==> src/rtl/morse_tx_core.sv <==
// Morse letter transmitter: takes a length plus a left-aligned dot/dash pattern on a start
// handshake and plays it on a registered LED, with symbol gaps, a trailing letter gap and done/err pulses.
module morse_tx_core #(
  parameter int DOT_CYCLES = 25_000_000,
  parameter int DASH_UNITS = 3,
  parameter int GAP_UNITS  = 3,
  parameter int MAX_LEN    = 5,
  parameter int LEN_W      = 3
) (
  input  logic               clk,
  input  logic               rst_n,
  input  logic               start,
  input  logic               abort,
  input  logic [LEN_W-1:0]   code_len,
  input  logic [MAX_LEN-1:0] code_bits,
  output logic               ready,
  output logic               busy,
  output logic               led,
  output logic               done,
  output logic               err,
  output logic [LEN_W-1:0]   sym_left
);

  localparam int LONG_UNITS = (DASH_UNITS > GAP_UNITS) ? DASH_UNITS : GAP_UNITS;
  localparam int CNT_W      = $clog2(LONG_UNITS * DOT_CYCLES) + 1;

  // Counter holds "cycles remaining minus one", so a state loaded with N-1 lasts exactly N cycles.
  localparam logic [CNT_W-1:0] DOT_LOAD  = CNT_W'(DOT_CYCLES - 1);
  localparam logic [CNT_W-1:0] DASH_LOAD = CNT_W'(DASH_UNITS * DOT_CYCLES - 1);
  localparam logic [CNT_W-1:0] TAIL_LOAD = CNT_W'(GAP_UNITS * DOT_CYCLES - 1);

  typedef enum logic [1:0] {IDLE, ON, GAP, TAIL} state_t;

  state_t             state_q, state_d;
  logic [CNT_W-1:0]   cnt_q, cnt_d;
  logic [MAX_LEN-1:0] shift_q, shift_d;
  logic [MAX_LEN-1:0] shift_next;
  logic [LEN_W-1:0]   sym_left_q, sym_left_d;
  logic               led_q, led_d;
  logic               done_q, done_d;
  logic               err_q, err_d;
  logic               len_ok;

  always_ff @(posedge clk or negedge rst_n) begin
    if (!rst_n) begin
      state_q    <= IDLE;
      cnt_q      <= '0;
      shift_q    <= '0;
      sym_left_q <= '0;
      led_q      <= 1'b0;
      done_q     <= 1'b0;
      err_q      <= 1'b0;
    end else begin
      state_q    <= state_d;
      cnt_q      <= cnt_d;
      shift_q    <= shift_d;
      sym_left_q <= sym_left_d;
      led_q      <= led_d;
      done_q     <= done_d;
      err_q      <= err_d;
    end
  end

  always_comb begin
    state_d    = state_q;
    cnt_d      = cnt_q;
    shift_d    = shift_q;
    sym_left_d = sym_left_q;
    done_d     = 1'b0;
    err_d      = 1'b0;
    shift_next = shift_q << 1;
    len_ok     = (code_len != '0) && (int'(code_len) <= MAX_LEN);

    case (state_q)
      IDLE: begin
        if (start && !abort) begin
          if (len_ok) begin
            state_d    = ON;
            shift_d    = code_bits;
            sym_left_d = code_len - LEN_W'(1);
            cnt_d      = code_bits[MAX_LEN-1] ? DASH_LOAD : DOT_LOAD;
          end else begin
            err_d = 1'b1;
          end
        end
      end
      ON: begin
        if (cnt_q == '0) begin
          if (sym_left_q != '0) begin
            state_d = GAP;
            cnt_d   = DOT_LOAD;
          end else begin
            state_d = TAIL;
            cnt_d   = TAIL_LOAD;
          end
        end else begin
          cnt_d = cnt_q - CNT_W'(1);
        end
      end
      GAP: begin
        if (cnt_q == '0) begin
          state_d    = ON;
          shift_d    = shift_next;
          sym_left_d = sym_left_q - LEN_W'(1);
          cnt_d      = shift_next[MAX_LEN-1] ? DASH_LOAD : DOT_LOAD;
        end else begin
          cnt_d = cnt_q - CNT_W'(1);
        end
      end
      TAIL: begin
        if (cnt_q == '0) begin
          state_d = IDLE;
          done_d  = 1'b1;
        end else begin
          cnt_d = cnt_q - CNT_W'(1);
        end
      end
      default: state_d = IDLE;
    endcase

    // Abort drops the letter without a done pulse.
    if (abort && (state_q != IDLE)) begin
      state_d    = IDLE;
      cnt_d      = '0;
      shift_d    = '0;
      sym_left_d = '0;
      done_d     = 1'b0;
    end

    led_d = (state_d == ON);
  end

  always_comb begin
    ready    = (state_q == IDLE);
    busy     = (state_q != IDLE);
    led      = led_q;
    done     = done_q;
    err      = err_q;
    sym_left = sym_left_q;
  end

endmodule

==> config.mk <==
export PLATFORM = asap7
export DESIGN_NAME = morse_tx_core
export DESIGN_NICKNAME = d
export VERILOG_FILES = /design/src/rtl/morse_tx_core.sv
export SDC_FILE = /design/constraint.sdc
export NUM_CORES = 1
export LEC_CHECK = 0
export ABC_CLOCK_PERIOD_IN_PS = 860
export BUFFER_PORTS_ARGS = -buffer_cell BUFx2_ASAP7_75t_R
export CAP_MARGIN = 10
export CORE_ASPECT_RATIO = 1.4
export CORE_UTILIZATION = 57
export CORNER = TC
export CTS_BUF_LIST = BUFx4_ASAP7_75t_R BUFx8_ASAP7_75t_R BUFx16f_ASAP7_75t_R
export DETAILED_ROUTE_END_ITERATION = 8
export PLACE_DENSITY = 0.87
export SETUP_SLACK_MARGIN = 2.0
export SLEW_MARGIN = 10
export SYNTH_ARGS = -nofsm -noshare
export SYNTH_HDL_FRONTEND = slang
export SYNTH_SLANG_ARGS = --single-unit
==> constraint.sdc <==
# times in ps, capacitances in fF
create_clock -name clk -period 860 [get_ports clk]
set_input_delay 215 -clock clk [delete_from_list [all_inputs] [get_ports clk]]
set_output_delay 215 -clock clk [all_outputs]
set_load 1 [all_outputs]
==> results of run 1 <==
[Yosys cell counts, types with 5 or more instances]
master,instances,area [µm²]
BUFx2,7,0.510
XNOR2x2,6,0.962
AND4x2,6,0.700
OAI21x1,7,0.816
OA21x2,14,1.43
NAND2x1,15,1.31
AOI21x1,9,1.05
NOR2x1,6,0.525
AND3x1,20,1.75
OAI22x1,9,1.31
INVx1,32,1.40
DFFASRHQNx1,40,15.2
OA211x2,5,0.583
AO21x1,29,2.54
AO32x1,6,0.700
AND2x2,13,1.14
OR2x2,6,0.525
AND4x1,13,1.33
OR3x1,11,0.962
BUFx6f,5,0.729
[placed cells by master, fill, tap and decap left out, drive strengths merged, types with 9 or more instances in the layout]
master	instances
INV	35
NAND2	16
TIEHI	40
AND3	22
OR3	12
AND2	17
DFFASRHQN	40
AOI21	9
OA21	14
AND4	19
OAI22	9
BUF	24
AO21	30
[routing by layer]
| metal | up-vias | track usage (%) |
|---|---|---|
| M1 | 1106 | - |
| M2 | 1622 | 16.8 |
| M3 | 177 | 20.3 |
| M4 | 22 | 2.23 |
| M5 | 0 | 2.06 |
| M6 | 0 | 0 |
| M7 | - | 0 |
[worst reg2reg max path, stage by stage, from the launching register on]
cell and delay [ps]:
DFFASRHQNx1 104, INVx1 52, NAND3x1 15, OR4x1 68, AND2x4 52, OA211x2 58, AOI221x1 17
[power groups by stage]
stage | combinational (mW) | clock (mW) | sequential (mW)
after floorplan | 0.0444 | 0 | 0.0687
after global placement | 0.0489 | 0 | 0.0706
after detailed placement | 0.0496 | 0 | 0.0710
after CTS | 0.0497 | 0.0312 | 0.0697
after global routing | 0.0522 | 0.0326 | 0.0706
final | 0.0501 | 0.0314 | 0.0698
[final timing paths]
| path | endpoint | slack (ps) | cells past startpoint |
|---|---|---|---|
| worst max register to register | cnt_q[7] | 476 | 6 |
| worst min register to register | cnt_q[19] | 58 | 1 |
| max in group asynchronous | sym_left[2] | 635 | 1 |
| worst max-delay path | ready | 339 | 3 |
| worst min-delay path | cnt_q[19] | 58 | 1 |
| min in group asynchronous | cnt_q[22] | 185 | 1 |
[final cells by class]
| class | count | area share [%] |
|---|---|---|
| multi-input cells | 205 | 49.5 |
| flip-flops and latches | 40 | 34.0 |
| well taps | 72 | 4.70 |
| tie cells | 40 | 3.92 |
| inverters | 32 | 3.14 |
| repair buffers | 19 | 3.10 |
| clock buffers | 5 | 1.14 |
| clock inverters | 3 | 0.490 |
[registers in the layout (all words and copies together), names as in the netlist]
signal,count
cnt_q,28
sym_left,3
shift_q,4
state_q,2
err,1
led,1
done,1
[per-stage QoR]
stage | instance area [µm²] | hold WS (ps) | utilization, % | instances
3_3_place_gp | 43.9 | 58.7 | 63.9 | 408
3_5_place_dp | 43.9 | 57.0 | 63.9 | 408
4_1_cts | 44.6 | 57.5 | 64.9 | 416
5_1_grt | 44.6 | 58.8 | 64.9 | 416
6_report | 44.6 | 58.0 | 64.9 | 416
2_1_floorplan | 42.2 | 55.3 | - | 333
[cells by family after synthesis]
| logic type | synth area share (%) |
|---|---|
| AND/OR/NAND/NOR | 27.1 |
| AO/OA/AOI/OAI | 23.9 |
| buffers and inverters | 7.88 |
| flip-flops | 37.4 |
| XOR/XNOR | 3.60 |
| other | 0.108 |
==> summary.md, run 1 <==
| Metric | Value |
|---|---|
| Routed M3 length | `around 440 µm` |
| Hold buffer count at cts | `0` |
| Worst slew pin tran | `between 150 and 200 ps` |
| Total of fill cells in the finished design | `around 370` |
| Final Slew Violations | `0` |
| Sequential fraction of the synthesis area | `a little under two fifths` |
| RSZ-0062 raised after global routing | `false` |
| Synthesis-stage register bit count | `40` |
| Slowest cell delay on critical path | `about 100 ps` |
| Crit Path Class | `reg2out` |
| WP data arrival | `around 300 ps` |
| Post-Syn Area | `between 40 and 50 µm²` |
| Fin crit period | `between 500 and 600 ps` |
| CORE AREA | `between 60 and 70 µm²` |
| Setup Fix Bufs, Post-CTS | `0` |
| IO Pins | `20` |
| Fin nets | `roughly 360` |
| Initial drt markers | `22` |
| Num CTS Buffers | `5` |
| # rows | `36` |
| RD Place Congestion | `~0.55` |
| Pre-CTS setup slack | `about 360 ps` |
| Die Wd | `9.13 µm` |
| Max Clock Skew | `about 4.6 ps` |
| Bufs on Longest Clock Path | `2` |
| DR WL M4 | `around 70 µm` |
| P_int | `0.0931 mW` |
| Peak supply drop | `between 1 and 1.5 mV` |
| Routed vias | `2927` |
| Via density | `between 7 and 8` |
| Share of layout cells above drive strength 1 | `between 20% and 30%` |
| Area grow syn2layout | `10.2%` |
| Power, Total | `between 0.15 and 0.2 mW` |
| Top Layer Used | `M5` |
| Net Sw Frac | `just under 40%` |
| M2 wire length | `approximately 240 µm` |
| Maxcap violations | `0` |
| Syn avg cell area | `between 0.1 and 0.15 µm²` |
| CP bufs+invs | `2` |
| Crit-path max FO | `13` |
| Psw | `roughly 0.058 mW` |
| Clock sinks | `40` |
| Highest-delay cell along the critical path | `DFFASRHQNx1` |
| Seq pwr share | `a little under half` |
| TNS Setup | `0 ps` |
| Root Buffer | `BUFx4` |
| CTS tree | `built` |
| Remaining antenna violation count after routing | `0` |
| Crit. Startpoint | `state_q[0]` |
| First-pass GRT wire length | `around 1.3 mm` |
| P_leak | `roughly 30 nW` |
| Ys flop type | `DFFASRHQNx1` |
| DIE HEIGHT | `approximately 12 µm` |
| Worst min-delay path class | `reg2reg` |
| Clock latency at the later pin of the worst-skew pair | `~58 ps` |
| Kind of cell adding the most delay to the critical path | `flip-flops` |
| Post-route clock period utilization | `approximately three fifths` |
| Comb power frac | `between 30% and 40%` |
| Origin of the critical flop-to-flop path | `state_q[0]` |
| CP Launch Type | `flop` |
| Initial core utilization | `58.9%` |
| PwrDens | `3390 nW/µm²` |
| Synth Instances | `about 290` |
| Worst rel slew slack | `between 40% and 50%` |
| Wire per inst | `1.85 µm` |
| Worst EP required | `roughly 650 ps` |
| Drc violations | `0` |
| Final Setup Violations | `0` |
| Fmax | `between 1500 and 2000 MHz` |
| Vias in the first global route | `2737` |
| Area of the multi-input gates | `22.1 µm²` |
| DRT Wirelength | `771 µm` |
| Status | `finished clean` |
| Area occupied by registers | `about 15 µm²` |
| Count of cell types in the netlist | `42` |
| Ant. Diodes | `0` |
| Post-cts sizing count | `0` |
| Cells along the critical path | `NAND2x1 > INVx1 > BUFx2` |
| Clock power share | `20.8%` |
| Final-report hold violation count | `0` |
| Final WS setup | `339 ps` |
| Largest net degree at the start of global routing | `slightly above 40` |
| Clk slew on worst S/H paths | `around 25 ps` |
| CP Capture Type | `primary output` |
| Total track usage | `under 10%` |
| Worst hold start | `cnt_q[19]` |
| Post-DP HPWL | `576 µm` |
| H-tree levels | `2` |
| First-pass DRT Iterations | `4` |
| Asr flop ratio synth | `between 90% and 100%` |
| IO Port Bufs | `19` |
| YS warnings | `1` |
| Die ar. | `~110 µm²` |
| GR Overflow Total | `0` |
Note: power is estimated with default switching activity, not from simulation.
==> run 2: changes to the inputs <==
Settings changed: ABC_CLOCK_PERIOD_IN_PS 860 to 420, CORE_UTILIZATION 57 to 55.
Clock period 860 ps to 420 ps, I/O delays scaled along.
==> summary.md, run 2 (synthesis gave the netlist of run 1 again) <==
| Metric | Value |
|---|---|
| Status | `finished clean` |
| Final Setup Violations | `0 (unchanged)` |
| GR Overflow Total | `0 (unchanged)` |
| TNS Setup | `0 ps (unchanged)` |
| CTS tree | `built` |
| CP Capture Type | `primary output` |
| IO Pins | `20 (unchanged)` |
| Fin Hold WS | `60.1 ps (+2.10 ps)` |
| Maxcap violations | `0 (unchanged)` |
| First-pass DRT Iterations | `4 (unchanged)` |
| Via density | `7.07 (+0.43%)` |
| Slowest cell delay on critical path | `92 ps (-12 ps)` |
| Num CTS Buffers | `5 (unchanged)` |
| Largest Register | `cnt_q` |
| P_leak | `30.7 nW (+1.9%)` |
| Highest-delay cell along the critical path | `DFFASRHQNx1` |
| Fin crit period | `365 ps` |
| Largest net degree at the start of global routing | `41 (unchanged)` |
| Setup Fix Bufs, Post-CTS | `0 (unchanged)` |
| Total of fill cells in the finished design | `384 (+4.1%)` |
| R2R depth | `6 (unchanged)` |
| Vias in the first global route | `2729 (-0.29%)` |
| Area occupied by registers | `15.2 µm² (unchanged)` |
| DRT Wirelength | `783 µm (+1.6%)` |
| Hold buffer count at cts | `0 (unchanged)` |
| IO Port Bufs | `19 (unchanged)` |
| Crit-path max FO | `8 (-5)` |
| First-pass GRT wire length | `1.27 mm (+1.1%)` |
| Clock latency at the later pin of the worst-skew pair | `57 ps (about the same)` |
| Clk slew on worst S/H paths | `25 ps (about the same)` |
| Crit Path Class | `reg2out` |
| PwrDens | `6860 nW/µm² (+100%)` |
| H-tree levels | `2 (unchanged)` |
| Max Clock Skew | `3.97 ps (-0.670 ps)` |
| Area grow syn2layout | `11.0%` |
| Worst slew pin tran | `172 ps (-6.17 ps)` |
| Fin nets | `359 (+1.1%)` |
| # rows | `37 (+2.8%)` |
| Total track usage | `8.66% (+0.052 points)` |
| Initial drt markers | `55 (+150%)` |
| Post-cts sizing count | `0 (unchanged)` |
| Root Buffer | `BUFx4` |
| Initial core utilization | `56.5% (-2.5 points)` |
| Worst EP required | `315 ps (-330 ps)` |
| CORE AREA | `71.7 µm² (+4.3%)` |
| Post-route clock period utilization | `~87%` |
| Ant. Diodes | `0 (unchanged)` |
| Final Slew Violations | `0 (unchanged)` |
| Die Wd | `9.25 µm (+1.4%)` |
| Bufs on Longest Clock Path | `2 (unchanged)` |
| Post-DP HPWL | `595 µm (+3.2%)` |
| Final Core Density | `62.7% (-2.2 points)` |
| Routed vias | `2975 (+1.6%)` |
| Commonest cells after routing, fill and taps aside | `DFFASRHQNx1 (40), TIEHIx1 (40), INVx1 (32)` |
| Wire per inst | `1.86 µm (+0.35%)` |
| WP data arrival | `260 ps (-46 ps)` |
| Final-report hold violation count | `0 (unchanged)` |
| Die ar. | `112 µm² (+2.9%)` |
| Drc violations | `0 (unchanged)` |
| RSZ-0062 raised after global routing | `false` |
| Worst min-delay path class | `reg2reg` |
| Fmax | `about 2700 MHz` |
| Hold Crit Depth | `1 (unchanged)` |
| Share of layout cells above drive strength 1 | `27.7% (+0.63 points)` |
| Cells along the critical path | `NAND2x1 > INVx1 > BUFx2` |
| DIE HEIGHT | `12.2 µm (+1.5%)` |
| Clock sinks | `40 (unchanged)` |
| Worst rel slew slack | `46.1% (+1.9 points)` |
| Remaining antenna violation count after routing | `0 (unchanged)` |
| RD Place Congestion | `0.541 (-0.72%)` |
| Peak supply drop | `2.03 mV (+87%)` |
| Area of the multi-input gates | `22.1 µm² (unchanged)` |
| Max reg flops | `28 (unchanged)` |
| CP Launch Type | `flop` |
## run 2: worst paths after layout
path                                  end       start  slack [ps]
worst min-delay path            cnt_q[19]   cnt_q[19]          60
worst max register to register  cnt_q[26]   cnt_q[16]          91
worst min register to register  cnt_q[19]   cnt_q[19]          60
max in group asynchronous             err       rst_n         307
worst max-delay path                ready  state_q[1]          55
min in group asynchronous        cnt_q[2]       rst_n          77
## run 2: layout make-up
type                    instances  share of cell area, %
inverters                      32                   3.11
flip-flops and latches         40                   33.7
clock buffers                   5                   1.13
multi-input cells             205                   49.2
well taps                      74                   4.80
tie cells                      40                   3.89
repair buffers                 23                   3.86
clock inverters                 2                  0.324
## run 2: per-stage QoR
step / setup slack (ps) / cell area (µm²) / total power [mW] / instances
after floorplan: 81.2 / 42.2 / 0.232 / 333
after global placement: 59.2 / 44.3 / 0.247 / 414
after detailed placement: 55.4 / 44.3 / 0.249 / 414
after CTS: 56.8 / 45.0 / 0.308 / 421
after global routing: 48.6 / 45.0 / 0.318 / 421
final: 55.1 / 45.0 / 0.308 / 421
## run 2: per-layer routing
metal | track usage [%] | up-vias | routed length, µm
M7 | 0 | - | 0
M3 | 20.4 | 172 | 458
M1 | - | 1112 | -
M4 | 2.34 | 18 | 66
M2 | 16.6 | 1673 | 242
M6 | 0 | 0 | 0
M5 | 2.45 | 0 | 16
## run 2: worst max-delay path, delay by kind of cell (launching register included)
kind	cells	cell delay, ps
buffers and inverters	2	59
flip-flops	1	92
AND/OR/NAND/NOR	1	50
## run 2: power by group
group | internal, mW | switching (mW)
Clock | 0.0234 | 0.0377
Combinational | 0.0499 | 0.0545
Sequential | 0.117 | 0.0253
==> run 3: changes to the inputs <==
Settings changed: ABC_CLOCK_PERIOD_IN_PS 420 to 459, CORE_UTILIZATION 55 to 57.
Clock period 420 ps to 459 ps, I/O delays scaled along.
==> summary.md, run 3 (synthesis gave the netlist of run 1 again) <==
| Metric | Value |
|---|---|
| Status | `finished clean` |
| Worst min-delay path class | `reg2reg` |
| Clock latency at the later pin of the worst-skew pair | `57 ps (about the same)` |
| Bufs on Longest Clock Path | `2 (unchanged)` |
| Clock sinks | `40 (unchanged)` |
| RSZ-0062 raised after global routing | `false` |
| Fin crit period | `~420 ps` |
| Largest Register | `cnt_q` |
| Worst EP required | `344 ps (+29 ps)` |
| Remaining antenna violation count after routing | `0 (unchanged)` |
| CP Capture Type | `primary output` |
| Drc violations | `0 (unchanged)` |
| Power, Total | `0.281 mW (-9.0%)` |
| P_leak | `30.4 nW (-0.87%)` |
| Ant. Diodes | `0 (unchanged)` |
| # rows | `36 (-2.7%)` |
| Max reg flops | `28 (unchanged)` |
| Setup Fix Bufs, Post-CTS | `0 (unchanged)` |
| Final Slew Violations | `0 (unchanged)` |
| Highest-delay cell along the critical path | `DFFASRHQNx1` |
| First-pass GRT wire length | `1.27 mm (unchanged)` |
| TNS Setup | `0 ps (unchanged)` |
| PwrDens | `6270 nW/µm² (-8.5%)` |
| Die ar. | `109 µm² (-2.9%)` |
| Final Core Density | `65.1% (+2.4 points)` |
| Worst rel slew slack | `46.0% (-0.089 points)` |
| CORE AREA | `68.8 µm² (-4.2%)` |
| Cells along the critical path | `NAND2x1 > INVx1 > BUFx2` |
| Max Clock Skew | `3.99 ps (+0.0180 ps)` |
| Vias in the first global route | `2717 (-0.44%)` |
| Root Buffer | `BUFx4` |
| Peak supply drop | `1.58 mV (-22%)` |
| IO Pins | `20 (unchanged)` |
| CP Launch Type | `flop` |
| Worst slew pin tran | `173 ps (+0.284 ps)` |
| Post-route clock period utilization | `between 90% and 100%` |
| Fmax | `2380 MHz` |
| Area grow syn2layout | `10.4%` |
| WP data arrival | `306 ps (+46 ps)` |
| Final Setup Violations | `0 (unchanged)` |
| Num CTS Buffers | `5 (unchanged)` |
| Largest net degree at the start of global routing | `41 (unchanged)` |
| Hold buffer count at cts | `0 (unchanged)` |
| Commonest cells after routing, fill and taps aside | `DFFASRHQNx1 (40), TIEHIx1 (40), INVx1 (32)` |
| Share of layout cells above drive strength 1 | `27.2% (-0.42 points)` |
| Fin nets | `357 (-0.56%)` |
| Wire per inst | `1.90 µm (+2.1%)` |
| Routed vias | `2955 (-0.67%)` |
| Post-DP HPWL | `607 µm (+2.0%)` |
| Total track usage | `8.88% (+0.22 points)` |
| Crit-path max FO | `13 (+5)` |
| GR Overflow Total | `0 (unchanged)` |
| Die Wd | `9.13 µm (-1.4%)` |
| Initial drt markers | `79 (+44%)` |
| Initial core utilization | `58.9% (+2.5 points)` |
| First-pass DRT Iterations | `4 (unchanged)` |
| Crit Path Class | `reg2out` |
| DIE HEIGHT | `12.0 µm (-1.5%)` |
| RD Place Congestion | `0.571 (+5.5%)` |
| Clk slew on worst S/H paths | `24 ps (about the same)` |
| Area after DPL | `44.1 µm² (-0.53%)` |
| DRT Wirelength | `792 µm (+1.1%)` |
| CTS tree | `built` |
| Via density | `7.09 (+0.28%)` |
| Maxcap violations | `0 (unchanged)` |
| Final Cell Area | `44.7 µm² (-0.52%)` |
| H-tree levels | `2 (unchanged)` |
| Post-cts sizing count | `0 (unchanged)` |
| Final-report hold violation count | `0 (unchanged)` |
| Slowest cell delay on critical path | `104 ps (+13 ps)` |
| IO Port Bufs | `19 (unchanged)` |
## run 3: cell types whose count changed in the layout (fill, tap and decap cells not counted)
cell	delta
BUFx3	-2
## run 3: final timing paths
kind / start / endpoint / slack [ps] / cells after the start
setup / recovery: state_q[0] / ready / 38 / 3
min in group asynchronous: rst_n / cnt_q[22] / 89 / 1
hold reg to reg: shift_q[2] / shift_q[2] / 59 / 1
max in group asynchronous: rst_n / state_q[1] / 337 / 1
setup reg to reg: state_q[0] / cnt_q[14] / 106 / 5
hold / removal: shift_q[2] / shift_q[2] / 59 / 1
## run 3: routing by layer
layer,GRT usage (%),wire (µm),vias up,share of wire [%]
M7,0,0,-,0
M6,0,0,0,0
M5,1.80,14,0,1.8
M4,2.20,63,18,8.0
M3,22.2,477,154,60
M2,16.2,236,1675,30
M1,-,-,1108,-
## run 3: power by group
part,internal (mW),switching [mW],total (mW)
combinational,0.0450,0.0493,0.0943
sequential,0.107,0.0233,0.131
clock,0.0214,0.0341,0.0556
total,0.174,0.107,0.281
## run 3: through the flow
step,hold slack [ps],std cells,worst slack (ps)
2_1_floorplan,55.3,333,110
3_3_place_gp,59.0,410,88.6
3_5_place_dp,59.8,410,85.1
4_1_cts,59.2,417,41.2
5_1_grt,61.2,417,28.6
6_report,59.4,417,38.3
## run 3: final cells by class
cell class	instances	area (µm²)
timing repair buffer	21	1.56
tie	40	1.75
tap	72	2.10
fill	387	24.0
sequential	40	15.2
inverter	32	1.40
clock inverter	2	0.146
multi-input combinational	205	22.1
clock buffer	5	0.510
## run 3: worst max-delay path, delay by kind of cell (launching register included)
family        cells  cell delay [ps]
simple gates      1               74
buf+inv           2               68
flops             1              104
